**config.mk**
```make
export PLATFORM = ihp-sg13g2
export DESIGN_NAME = alu_wb_queue
export DESIGN_NICKNAME = d
export VERILOG_FILES = /design/src/rtl/alu_defs.sv /design/src/rtl/sync_fifo_ctrl.sv /design/src/rtl/alu_wb_queue.sv
export SDC_FILE = /design/constraint.sdc
export NUM_CORES = 1
export LEC_CHECK = 0
export ABC_AREA = 1
export BUFFER_PORTS_ARGS = -buffer_cell sg13g2_buf_4
export CORE_AREA = 25 25 219 222
export CTS_CLUSTER_SIZE = 6
export DETAILED_ROUTE_END_ITERATION = 6
export DIE_AREA = 0 0 244 247
export PLACE_DENSITY = 0.6
export SYNTH_ARGS = -nofsm -noshare
export SYNTH_HDL_FRONTEND = slang
export SYNTH_HIERARCHICAL = 1
export SYNTH_SLANG_ARGS = --single-unit
```
**constraint.sdc**
```tcl
create_clock -name clk -period 1.71 [get_ports clk]
set_clock_uncertainty 0.1 [all_clocks]
set_input_delay 0.0855 -clock clk [delete_from_list [all_inputs] [get_ports clk]]
set_output_delay 0.0855 -clock clk [all_outputs]
set_load 0.02 [all_outputs]
```
**src/rtl/alu_defs.sv**
```systemverilog
// Shared ALU writeback definitions.
// Flag bit positions and entry layout.
package alu_defs;

  localparam int FLAG_CF = 0;
  localparam int FLAG_ZF = 1;
  localparam int FLAG_SF = 2;
  localparam int FLAG_OF = 3;

  localparam int FLAGS_W = 4;
  localparam int DATA_W  = 32;
  localparam int REG_W   = 3;

  typedef struct packed {
    logic [DATA_W-1:0]  result;
    logic [FLAGS_W-1:0] flags;
    logic [REG_W-1:0]   dst;
    logic               wr_reg;
    logic               wr_flags;
  } alu_entry_t;

  localparam int ENTRY_W = $bits(alu_entry_t);

endpackage

```
**src/rtl/sync_fifo_ctrl.sv**
```systemverilog
// Pointer, occupancy and full/empty tracking
// for a power-of-two circular queue.
module sync_fifo_ctrl #(
  parameter int DEPTH = 4,
  localparam int AW = $clog2(DEPTH),
  localparam int PW = AW + 1
) (
  input  logic          clk,
  input  logic          reset,
  input  logic          flush,
  input  logic          push,
  input  logic          pop,
  output logic [AW-1:0] wr_idx,
  output logic [AW-1:0] rd_idx,
  output logic          full,
  output logic          empty,
  output logic [PW-1:0] count
);

  logic [PW-1:0] wr_q, wr_d;
  logic [PW-1:0] rd_q, rd_d;

  // Next pointers; flush discards any push/pop.
  always_comb begin
    wr_d = wr_q;
    rd_d = rd_q;
    if (flush) begin
      wr_d = '0;
      rd_d = '0;
    end else begin
      if (push) wr_d = wr_q + PW'(1);
      if (pop)  rd_d = rd_q + PW'(1);
    end
  end

  // Pointer registers.
  always_ff @(posedge clk or posedge reset) begin
    if (reset) begin
      wr_q <= '0;
      rd_q <= '0;
    end else begin
      wr_q <= wr_d;
      rd_q <= rd_d;
    end
  end

  assign wr_idx = wr_q[AW-1:0];
  assign rd_idx = rd_q[AW-1:0];
  assign empty  = (wr_q == rd_q);
  assign full   = (wr_q[PW-1] != rd_q[PW-1]) &&
                  (wr_q[AW-1:0] == rd_q[AW-1:0]);
  assign count  = wr_q - rd_q;

endmodule

```
**src/rtl/alu_wb_queue.sv**
```systemverilog
// In-order writeback queue between the ALU
// and the register-file write port.
module alu_wb_queue #(
  parameter int DEPTH  = 4,
  parameter int DATA_W = 32,
  parameter int REG_W  = 3,
  localparam int AW = $clog2(DEPTH),
  localparam int CW = AW + 1
) (
  input  logic                         clk,
  input  logic                         reset,
  input  logic                         flush,
  input  logic                         in_valid,
  output logic                         in_ready,
  input  logic [DATA_W-1:0]            in_result,
  input  logic [alu_defs::FLAGS_W-1:0] in_flags,
  input  logic [REG_W-1:0]             in_dst,
  input  logic                         in_wr_reg,
  input  logic                         in_wr_flags,
  output logic                         wb_valid,
  input  logic                         wb_ready,
  output logic [DATA_W-1:0]            wb_data,
  output logic [REG_W-1:0]             wb_dst,
  output logic [alu_defs::FLAGS_W-1:0] flags_q,
  output logic [CW-1:0]                count
);

  import alu_defs::*;

  logic [DATA_W-1:0]  res_q [DEPTH];
  logic [FLAGS_W-1:0] flg_q [DEPTH];
  logic [REG_W-1:0]   dst_q [DEPTH];
  logic               wrr_q [DEPTH];
  logic               wrf_q [DEPTH];

  logic [AW-1:0]      wr_idx, rd_idx;
  logic               full, empty;
  logic               push, pop;
  logic [FLAGS_W-1:0] flags_d;

  sync_fifo_ctrl #(.DEPTH(DEPTH)) u_ctrl (
    .clk    (clk),
    .reset  (reset),
    .flush  (flush),
    .push   (push),
    .pop    (pop),
    .wr_idx (wr_idx),
    .rd_idx (rd_idx),
    .full   (full),
    .empty  (empty),
    .count  (count)
  );

  // in_ready looks only at occupancy, never at wb_ready.
  assign in_ready = !full;
  assign push     = in_valid && !full && !flush;

  // Non-writing heads retire without waiting on the regfile.
  assign wb_valid = !empty && wrr_q[rd_idx];
  assign pop      = !empty && !flush &&
                    (wrr_q[rd_idx] ? wb_ready : 1'b1);
  assign wb_data  = res_q[rd_idx];
  assign wb_dst   = dst_q[rd_idx];

  // Entry storage written at the tail.
  always_ff @(posedge clk) begin
    if (push) begin
      res_q[wr_idx] <= in_result;
      flg_q[wr_idx] <= in_flags;
      dst_q[wr_idx] <= in_dst;
      wrr_q[wr_idx] <= in_wr_reg;
      wrf_q[wr_idx] <= in_wr_flags;
    end
  end

  // Flags follow retirement order.
  always_comb begin
    flags_d = flags_q;
    if (pop && wrf_q[rd_idx]) flags_d = flg_q[rd_idx];
  end

  // Architectural flags register.
  always_ff @(posedge clk or posedge reset) begin
    if (reset) flags_q <= '0;
    else       flags_q <= flags_d;
  end

endmodule

```
==> flow_metrics.env, run 1 <==
export IMPL_final_min_clock_period_ps=1620
export IMPL_yosys_area_top_type_share_pct=57.8
export IMPL_multi_input_area_um2=5070
export IMPL_grtUsageTotal_pct=6.36
export IMPL_rsz0062_at_grt="yes"
export IMPL_post_route_util_pct=53.1
export IMPL_drc=0
export IMPL_metal2_length_mm=15.1
export IMPL_place_area_um2=17300
export IMPL_place_ws_ps=78.0
export IMPL_cts_tree="done"
export IMPL_finalSetupViolations=0
export IMPL_worstSetupPathType="reg2out"
export IMPL_die_h_um=247
export IMPL_status="finished with violations"
export IMPL_grt_pass1_wl_mm=45.4
export IMPL_cp_max_fo=8
export IMPL_fill_cells=2147
export IMPL_p_sw_uw=2370
export IMPL_worst_slack_ps=89.1
export IMPL_maxSlewViolCount=0
export IMPL_endpoint_kind="output port"
export IMPL_synthToLayoutAreaGrowth_pct=34.2
export IMPL_cts_buffer_depth=3
export IMPL_dpl_hpwl_mm=21.6
export IMPL_wl_mm=28.7
export IMPL_synth_main_ff_cell="dfrbpq_1"
export IMPL_grt_util_metal3_pct=11.1
export IMPL_root_buffer="buf_8"
export IMPL_grt_max_degree=17
export IMPL_syn_area_um2=14800
export IMPL_fin_nets=1340
export IMPL_final_cells=1306
export IMPL_ys_ff_latch=174
export IMPL_wl_per_cell_um=22.0
export IMPL_die_area_um2=60300
export IMPL_metal4_length_um=122
export IMPL_vias=6787
export IMPL_clk_pin_slew_ps=30
export IMPL_final_seq_area_um2=8530
export IMPL_yosysSeqAreaShare_pct=57.8
export IMPL_synth_cell_type_count=26
export IMPL_dieWidth_um=244
export IMPL_critPathLaunchType="flip-flop"
export IMPL_comb_power_share_pct=12.2
export IMPL_switching_share_pct=19.2
export IMPL_n_antenna_cell=0
export IMPL_portBuffers=89
export IMPL_use_metal4_pct=0
export IMPL_max_freq_mhz=617
export IMPL_postLayoutCellArea_um2=19800
export IMPL_cts_num_sinks=174
export IMPL_routabilityCongestion=0.483
export IMPL_globalRoutemetal2Util_pct=14.6
export IMPL_leakage_uw=1.22
export IMPL_grt_ovfl_total=0
export IMPL_drtIter0Drc=282
export IMPL_power_frac_seq_pct=54.2
export IMPL_io_pins=90
export IMPL_power_density_nw_per_um2=622
export IMPL_yosysWarnings=4
export IMPL_p_clk_share_pct=33.6
export IMPL_synth_cells=906
export IMPL_drv_cap=0
export IMPL_wl_metal3_mm=13.4
export IMPL_hp_class="in2reg"
export IMPL_min_period_over_period_pct=94.8
export IMPL_core_area_um2=37300
export IMPL_insertion_delay_ps=370
export IMPL_drtPass1Iterations=4
export IMPL_hold_viol_final=0
export IMPL_yosysMostFrequentCell="nand2_1"
export IMPL_violations="max-fanout violations"
export IMPL_drv_fanout=1
export IMPL_drive_gt1_share_pct=15.6
export IMPL_cp_required_ps=1520
export IMPL_rows=51
export IMPL_h_tree_depth=5
export IMPL_dp_cells=1196
export IMPL_antenna_left=0
export IMPL_synth_avg_cell_area_um2=16.3
export IMPL_taps=0
export IMPL_cts_made_buffers=49
export IMPL_initial_core_util_pct=39.6
export IMPL_max_slew_margin_pct=92.6
export IMPL_internal_power_uw=9950
export IMPL_worstPathArrival_ps=1440
export IMPL_antenna_found_initial=0
export IMPL_synth_commonest_cells="nand2_1 (275), dfrbpq_1 (174), o21ai_1 (166)"
export IMPL_busiest_layer="Metal2"
export IMPL_synth_top_cell_by_area="dfrbpq_1"
export IMPL_grt_pass1_vias=7209
export IMPL_vias_per_cell=5.20
export IMPL_yosys_top_cells_area="dfrbpq_1 (58%), nand2_1 (14%), o21ai_1 (10%)"
export IMPL_finalPower_uw=12300
export IMPL_worst_pin_slew_ps=185
export IMPL_ir_drop_mv=18.6
==> power by group through the flow <==
stage | clock network (uW) | registers [uW] | logic, uW
2_1_floorplan | 0 | 6660 | 859
3_3_place_gp | 0 | 6720 | 1390
3_5_place_dp | 0 | 6720 | 1410
4_1_cts | 4210 | 6680 | 1510
5_1_grt | 4370 | 6720 | 1700
6_report | 4140 | 6680 | 1510
==> kinds of logic after synthesis <==
| group | synth area share [%] |
|---|---|
| compound gates | 17.5 |
| other cells | 0.0492 |
| simple gates | 16.5 |
| buf+inv | 7.82 |
| xor+xnor | 0.393 |
| flops | 57.8 |
==> critical path, cell delays in order (launching register included) <==
cell	delay [ps]
dfrbpq_2	220
buf_8	100
buf_1	130
buf_4	150
buf_2	130
a21oi_1	80
a22oi_1	120
buf_4	140
==> routing by layer <==
layer / part of all wire, % / up-vias
Metal1: - / 3749
Metal2: 53 / 2999
Metal3: 47 / 39
Metal4: 0.43 / 0
Metal5: 0 / -
==> state kept, by name, indices dropped and copies added, names as in the netlist <==
name / cells
wrr_q: 4
u_ctrl/wr_q: 3
res_q: 128
flags_q: 4
u_ctrl/rd_q: 3
flg_q: 16
wrf_q: 4
dst_q: 12
==> cells in the final DEF (no fill, tap or decap), types with 41 or more instances in the layout <==
cell           instances
buf_4                101
dlygate4sd3_1         46
inv_1                 71
tiehi                164
nand2_1              275
a21oi_1               76
buf_8                 41
o21ai_1              166
dfrbpq_1             173
buf_1                 49
==> layout make-up <==
| class | count | share of cell area, % |
|---|---|---|
| timing repair buffer | 241 | 15.6 |
| clock inverter | 14 | 0.385 |
| sequential | 174 | 43.1 |
| inverter | 60 | 1.71 |
| tie | 164 | 6.01 |
| multi-input combinational | 604 | 25.6 |
| clock buffer | 49 | 7.60 |
==> through the flow <==
step	setup TNS [ps]	hold WS (ps)
2_1_floorplan	0	44.2
3_3_place_gp	0	160
3_5_place_dp	0	158
4_1_cts	0	132
5_1_grt	-33.1	131
6_report	0	156
==> final timing paths <==
kind / start / endpoint / slack (ps) / cells past startpoint
worst max-delay path: u_ctrl/rd_q[0]$_DFFE_PP0P_ / wb_data[13] / 90 / 7
worst min-delay path: flush / u_ctrl/wr_q[2]$_DFFE_PP0P_ / 160 / 3
worst max register to register: u_ctrl/wr_q[0]$_DFFE_PP0P_ / res_q[2][20]$_DFFE_PP_ / 160 / 12
worst min register to register: res_q[0][25]$_DFFE_PP_ / res_q[0][25]$_DFFE_PP_ / 190 / 2
max in group asynchronous: reset / u_ctrl/wr_q[0]$_DFFE_PP0P_ / 1140 / 3
min in group asynchronous: reset / flags_q[2]$_DFFE_PP0P_ / 270 / 3
==> what timing repair did <==
| item | CTS | global route |
|---|---|---|
| endpoints found under the hold margin | 184 | 0 |
| setup endpoints to repair | 29 | 158 |
| pin swaps | 0 | 4 |
| hold buffers | 46 | 0 |
| setup buffers | 0 | 1 |
| resized for setup | 30 | 24 |
Note: power is estimated with default switching activity, not from simulation.
==> run 2: changes to the inputs <==
--- a/config.mk
+++ b/config.mk
@@ -7,11 +7,14 @@
 export LEC_CHECK = 0
 export ABC_AREA = 1
 export BUFFER_PORTS_ARGS = -buffer_cell sg13g2_buf_4
-export CORE_AREA = 25 25 219 222
+export CELL_PAD_IN_SITES_DETAIL_PLACEMENT = 1
+export CELL_PAD_IN_SITES_GLOBAL_PLACEMENT = 2
+export CORE_AREA = 25 25 221 224
 export CTS_CLUSTER_SIZE = 6
 export DETAILED_ROUTE_END_ITERATION = 6
-export DIE_AREA = 0 0 244 247
-export PLACE_DENSITY = 0.6
+export DIE_AREA = 0 0 246 249
+export GPL_TIMING_DRIVEN = 0
+export PLACE_DENSITY = 0.82
 export SYNTH_ARGS = -nofsm -noshare
 export SYNTH_HDL_FRONTEND = slang
 export SYNTH_HIERARCHICAL = 1
==> flow_metrics.env, run 2 (synthesis results as in run 1) <==
export IMPL_fin_tns_setup_ps=0
export IMPL_grtUsageTotal_pct=8.15
export IMPL_multi_input_area_um2=5140
export IMPL_metal4_length_um=946
export IMPL_n_antenna_cell=0
export IMPL_reg_top3="res_q: 128 flops, flg_q: 16 flops, dst_q: 12 flops"
export IMPL_root_buffer="buf_8"
export IMPL_wl_mm=38.9
export IMPL_fin_nets=1384
export IMPL_die_area_um2=61300
export IMPL_max_freq_mhz=609
export IMPL_clk_pin_slew_ps=30
export IMPL_maxSlewViolCount=0
export IMPL_drc=0
export IMPL_finalPower_uw=12800
export IMPL_drive_gt1_share_pct=21.2
export IMPL_leakage_uw=1.10
export IMPL_rows=52
export IMPL_post_route_util_pct=56.6
export IMPL_taps=0
export IMPL_grt_pass1_vias=7975
export IMPL_reg2reg_from="u_ctrl/wr_q[1]$_DFFE_PP0P_"
export IMPL_grt_ovfl_total=0
export IMPL_synthToLayoutAreaGrowth_pct=47.3
export IMPL_vias_per_cell=5.44
export IMPL_layout_commonest_cell="nand2_1"
export IMPL_initial_core_util_pct=38.4
export IMPL_cp_max_fo=8
export IMPL_drtPass1Iterations=4
export IMPL_cts_tree="done"
export IMPL_largest_reg_flops=128
export IMPL_switching_share_pct=20.2
export IMPL_r2r_end="res_q[3][0]$_DFFE_PP_"
export IMPL_wl_metal3_mm=17.1
export IMPL_cts_num_sinks=174
export IMPL_hp_class="in2reg"
export IMPL_routabilityCongestion=0.486
export IMPL_finalSetupViolations=0
export IMPL_critPathCapture="wb_data[20]"
export IMPL_vias=7347
export IMPL_holdPathStages=3
export IMPL_io_pins=90
export IMPL_worst_slack_ps=67.3
export IMPL_dpl_hpwl_mm=27.7
export IMPL_p_sw_uw=2580
export IMPL_insertion_delay_ps=370
export IMPL_power_density_nw_per_um2=588
export IMPL_cts_made_buffers=49
export IMPL_worstPathArrival_ps=1460
export IMPL_ff2ff_setup_slack_ps=90
export IMPL_violations="max-fanout violations"
export IMPL_ir_drop_mv=26.5
export IMPL_reg2reg_depth=11
export IMPL_antenna_found_initial=0
export IMPL_drv_cap=0
export IMPL_endpoint_kind="output port"
export IMPL_critPathLaunchType="flip-flop"
export IMPL_grt_max_degree=17
export IMPL_internal_power_uw=10200
export IMPL_core_area_um2=38400
export IMPL_startpoint="u_ctrl/rd_q[0]$_DFFE_PP0P_"
export IMPL_mostFrequentLayoutCells="nand2_1 (268), dfrbpq_1 (171), o21ai_1 (166)"
export IMPL_status="finished with violations"
export IMPL_h_tree_depth=5
export IMPL_cts_buffer_depth=3
export IMPL_power_frac_seq_pct=52.2
export IMPL_wl_per_cell_um=28.8
export IMPL_worst_pin_slew_ps=234
export IMPL_min_delay_start="flush"
export IMPL_final_min_clock_period_ps=1640
export IMPL_fill_cells=2486
export IMPL_min_period_over_period_pct=96.1
export IMPL_worstSetupPathType="reg2out"
export IMPL_max_slew_margin_pct=90.7
export IMPL_portBuffers=89
export IMPL_final_seq_area_um2=8530
export IMPL_drtIter0Drc=293
export IMPL_dieWidth_um=246
export IMPL_cp_required_ps=1520
export IMPL_grt_pass1_wl_mm=57.1
export IMPL_p_clk_share_pct=32.8
export IMPL_rsz0062_at_grt="yes"
export IMPL_metal2_length_mm=20.9
export IMPL_antenna_left=0
export IMPL_comb_power_share_pct=15.0
export IMPL_place_ws_ps=-469
export IMPL_drv_fanout=1
export IMPL_hold_viol_final=0
export IMPL_regMostFlops="res_q"
export IMPL_die_h_um=249
[run 2: changes by cell type in the layout (fill, tap and decap cells not counted), moves of 14 or more]
cell    change
buf_2      -30
buf_16     +25
buf_8      +14
buf_4      +56
buf_1      -20
[run 2: how the worst min path moves through the flow]
stage,to,slack [ps]
finish,u_ctrl/wr_q[2]$_DFFE_PP0P_,160
global route,u_ctrl/wr_q[2]$_DFFE_PP0P_,130
CTS,u_ctrl/rd_q[1]$_DFFE_PP0P_,140
detailed placement,u_ctrl/wr_q[2]$_DFFE_PP0P_,170
global placement,u_ctrl/rd_q[2]$_DFFE_PP0P_,170
floorplan,u_ctrl/rd_q[1]$_DFFE_PP0P_,40
[run 2: area by class of cell]
cell class	count	area share, %
Clock inverter	14	0.351
Tie cell	164	5.48
Multi-Input combinational cell	604	23.6
Inverter	60	1.63
Buffer	65	6.16
Clock buffer	49	6.92
Sequential cell	174	39.2
Timing Repair Buffer	220	16.6
[run 2: power by group through the flow]
stage,sequential (uW),combinational [uW],clock [uW]
2_1_floorplan,6660,859,0
3_3_place_gp,6690,1450,0
3_5_place_dp,6700,1530,0
4_1_cts,6660,1810,4230
5_1_grt,6720,2110,4440
6_report,6680,1910,4200
[run 2: routing by layer]
layer   vias to the layer above  global-route usage, %  share of wire, %
Metal3                      112                   13.3                44
Metal5                        -                      0                 0
Metal1                     3856                      -                 -
Metal2                     3379                   19.8                54
Metal4                        0                  0.127               2.4
[run 2: critical path, cell delays in order (launching register included)]
cell and delay [ps]:
dfrbpq_2 210, buf_8 90, buf_16 70, buf_16 70, buf_16 80, buf_8 80
buf_8 80, a21oi_2 60, a22oi_1 180, buf_4 170
[run 2: repair_timing]
item	CTS	global route
pin swaps	6	23
resized for setup	162	74
endpoints found under the setup margin	175	165
endpoints found under the hold margin	184	0
setup buffers	4	20
gates cloned	0	0
hold buffers	45	0
[run 2: stage by stage]
step                      hold WS, ps  std cells  area (um^2)
after global placement            166       1158        17200
after CTS                         138       1331        21000
final                             160       1350        21700
after detailed placement          168       1220        17700
after floorplan                  44.2       1069        15900
after global routing              128       1350        21700
==> run 3: changes to the inputs <==
--- a/config.mk
+++ b/config.mk
@@ -15,6 +15,7 @@
 export DIE_AREA = 0 0 246 249
 export GPL_TIMING_DRIVEN = 0
 export PLACE_DENSITY = 0.82
+export SETUP_SLACK_MARGIN = 0.4
 export SYNTH_ARGS = -nofsm -noshare
 export SYNTH_HDL_FRONTEND = slang
 export SYNTH_HIERARCHICAL = 1
==> flow_metrics.env, run 3 (synthesis results as in run 1) <==
export IMPL_status="finished with violations"
export IMPL_violations="max-fanout violations, negative setup slack"
export IMPL_worst_pin_slew_ps=222
export IMPL_critPathSlowestCell="dfrbpq_2"
export IMPL_dieWidth_um=246
export IMPL_maxSlewViolCount=0
export IMPL_reg2reg_from="u_ctrl/rd_q[0]$_DFFE_PP0P_"
export IMPL_place_ws_ps=-469
export IMPL_grt_ovfl_total=0
export IMPL_wl_mm=40.0
export IMPL_worst_slack_ps=-6.17
export IMPL_cp_max_fo=7
export IMPL_regMostFlops="res_q"
export IMPL_hp_class="in2reg"
export IMPL_h_tree_depth=5
export IMPL_power_frac_seq_pct=51.8
export IMPL_cp_required_ps=1520
export IMPL_max_stage_delay_ps=210
export IMPL_grt_max_degree=17
export IMPL_vias_per_cell=5.47
export IMPL_reg_top3="res_q: 128 flops, flg_q: 16 flops, dst_q: 12 flops"
export IMPL_die_area_um2=61300
export IMPL_ir_drop_mv=9.90
export IMPL_drive_gt1_share_pct=24.1
export IMPL_post_route_util_pct=58.1
export IMPL_largest_reg_flops=128
export IMPL_finalPower_uw=12900
export IMPL_insertion_delay_ps=370
export IMPL_cts_buffer_depth=3
export IMPL_whs_ps=24.3
export IMPL_max_freq_mhz=583
export IMPL_grt_pass1_vias=8184
export IMPL_n_antenna_cell=0
export IMPL_grtUsageTotal_pct=8.59
export IMPL_ff2ff_setup_slack_ps=60
export IMPL_fill_cells=2474
export IMPL_whs_endpoint="flg_q[3][0]$_DFFE_PP_"
export IMPL_holdPathStages=6
export IMPL_final_cells=1374
export IMPL_layout_commonest_cell="nand2_1"
export IMPL_cpMostUsedCell="buf_16"
export IMPL_die_h_um=249
export IMPL_routabilityCongestion=0.486
export IMPL_final_min_clock_period_ps=1720
export IMPL_vias=7518
export IMPL_clk_pin_slew_ps=30
export IMPL_cts_num_sinks=174
export IMPL_power_density_nw_per_um2=579
export IMPL_min_period_over_period_pct=100
export IMPL_min_delay_start="flush"
export IMPL_internal_power_uw=10300
export IMPL_drtPass1Iterations=4
export IMPL_critPathLaunchType="flip-flop"
export IMPL_fin_nets=1408
export IMPL_rows=52
export IMPL_r2r_end="u_ctrl/wr_q[2]$_DFFE_PP0P_"
export IMPL_grt_pass1_wl_mm=60.0
export IMPL_synthToLayoutAreaGrowth_pct=51.1
export IMPL_max_slew_margin_pct=91.2
export IMPL_drv_cap=0
export IMPL_hold_viol_final=0
export IMPL_switching_share_pct=20.5
export IMPL_wl_per_cell_um=29.1
export IMPL_drtIter0Drc=302
export IMPL_antenna_left=0
export IMPL_endpoint_kind="output port"
export IMPL_leakage_uw=1.07
export IMPL_worstSetupPathType="reg2out"
export IMPL_p_clk_share_pct=32.7
export IMPL_finalSetupViolations=1
export IMPL_drv_fanout=1
export IMPL_worstPathArrival_ps=1530
export IMPL_core_area_um2=38400
export IMPL_rsz0062_at_grt="yes"
export IMPL_comb_power_share_pct=15.5
export IMPL_cts_made_buffers=49
export IMPL_mostFrequentLayoutCells="nand2_1 (264), dfrbpq_1 (171), o21ai_1 (166)"
export IMPL_p_sw_uw=2650
export IMPL_antenna_found_initial=0
export IMPL_dp_cells=1220
export IMPL_taps=0
export IMPL_root_buffer="buf_8"
export IMPL_crit_chain="buf_8 -> buf_16 -> buf_16 -> buf_16 -> buf_16 -> buf_16 -> buf_16 -> a21oi_2 -> a22oi_1 -> buf_4"
export IMPL_cts_tree="done"
export IMPL_initial_core_util_pct=38.4
export IMPL_dpl_hpwl_mm=27.7
export IMPL_reg2reg_depth=16
export IMPL_portBuffers=89
export IMPL_io_pins=90
export IMPL_drc=0
## run 3: worst max-delay path: cells and delay by family (launching register included)
family / cells / cell delay [ps]
compound gates: 2 / 260
flops: 1 / 210
buf+inv: 8 / 660
## run 3: per-stage QoR
stage	cell area, um^2	setup TNS (ps)
6_report	22300	-6.17
5_1_grt	22300	-1430
4_1_cts	21900	0
3_5_place_dp	17700	-35270
3_3_place_gp	17200	0
2_1_floorplan	15900	0
## run 3: area by class of cell
type	count	area, um^2	share of cell area, %
sequential	174	8530	38.3
multi-input combinational	604	5290	23.7
timing repair buffer	242	3970	17.8
clock buffer	49	1500	6.75
buffer	67	1390	6.25
tie	164	1190	5.34
inverter	60	347	1.55
clock inverter	14	76.2	0.342
## run 3: repair_timing
item | CTS | global route
setup endpoints to repair | 208 | 212
gates resized for setup | 246 | 42
hold buffers | 44 | 0
setup buffers | 30 | 17
hold endpoints to repair | 184 | 0
pin swaps | 32 | 31
gates cloned | 0 | 0
## run 3: how the worst max path moves through the flow
stage / slack, ps / depth (start not counted) / from / endpoint
after floorplan: 450 / 11 / u_ctrl/rd_q[0]$_DFFE_PP0P_ / u_ctrl/rd_q[2]$_DFFE_PP0P_
after global placement: 100 / 7 / u_ctrl/rd_q[0]$_DFFE_PP0P_ / wb_dst[0]
after detailed placement: -470 / 10 / u_ctrl/rd_q[0]$_DFFE_PP0P_ / wb_dst[0]
after CTS: 20 / 10 / u_ctrl/rd_q[0]$_DFFE_PP0P_ / wb_dst[0]
after global routing: -80 / 15 / u_ctrl/wr_q[1]$_DFFE_PP0P_ / u_ctrl/wr_q[2]$_DFFE_PP0P_
final: -6 / 10 / u_ctrl/rd_q[0]$_DFFE_PP0P_ / wb_data[20]
## run 3: routing by layer
layer	GRT usage, %	wire length, um	vias to the layer above	share of wire, %
Metal3	13.8	17600	100	44
Metal5	0	0	-	0
Metal2	21.3	21700	3508	54
Metal4	0.0918	716	0	1.8
Metal1	-	-	3910	-
## run 3: power by group through the flow
stage / clock, uW / combinational, uW / sequential [uW]
global route: 4430 / 2200 / 6740
floorplan: 0 / 859 / 6660
detailed placement: 0 / 1530 / 6700
finish: 4220 / 2000 / 6690
CTS: 4230 / 1940 / 6680
global placement: 0 / 1450 / 6690
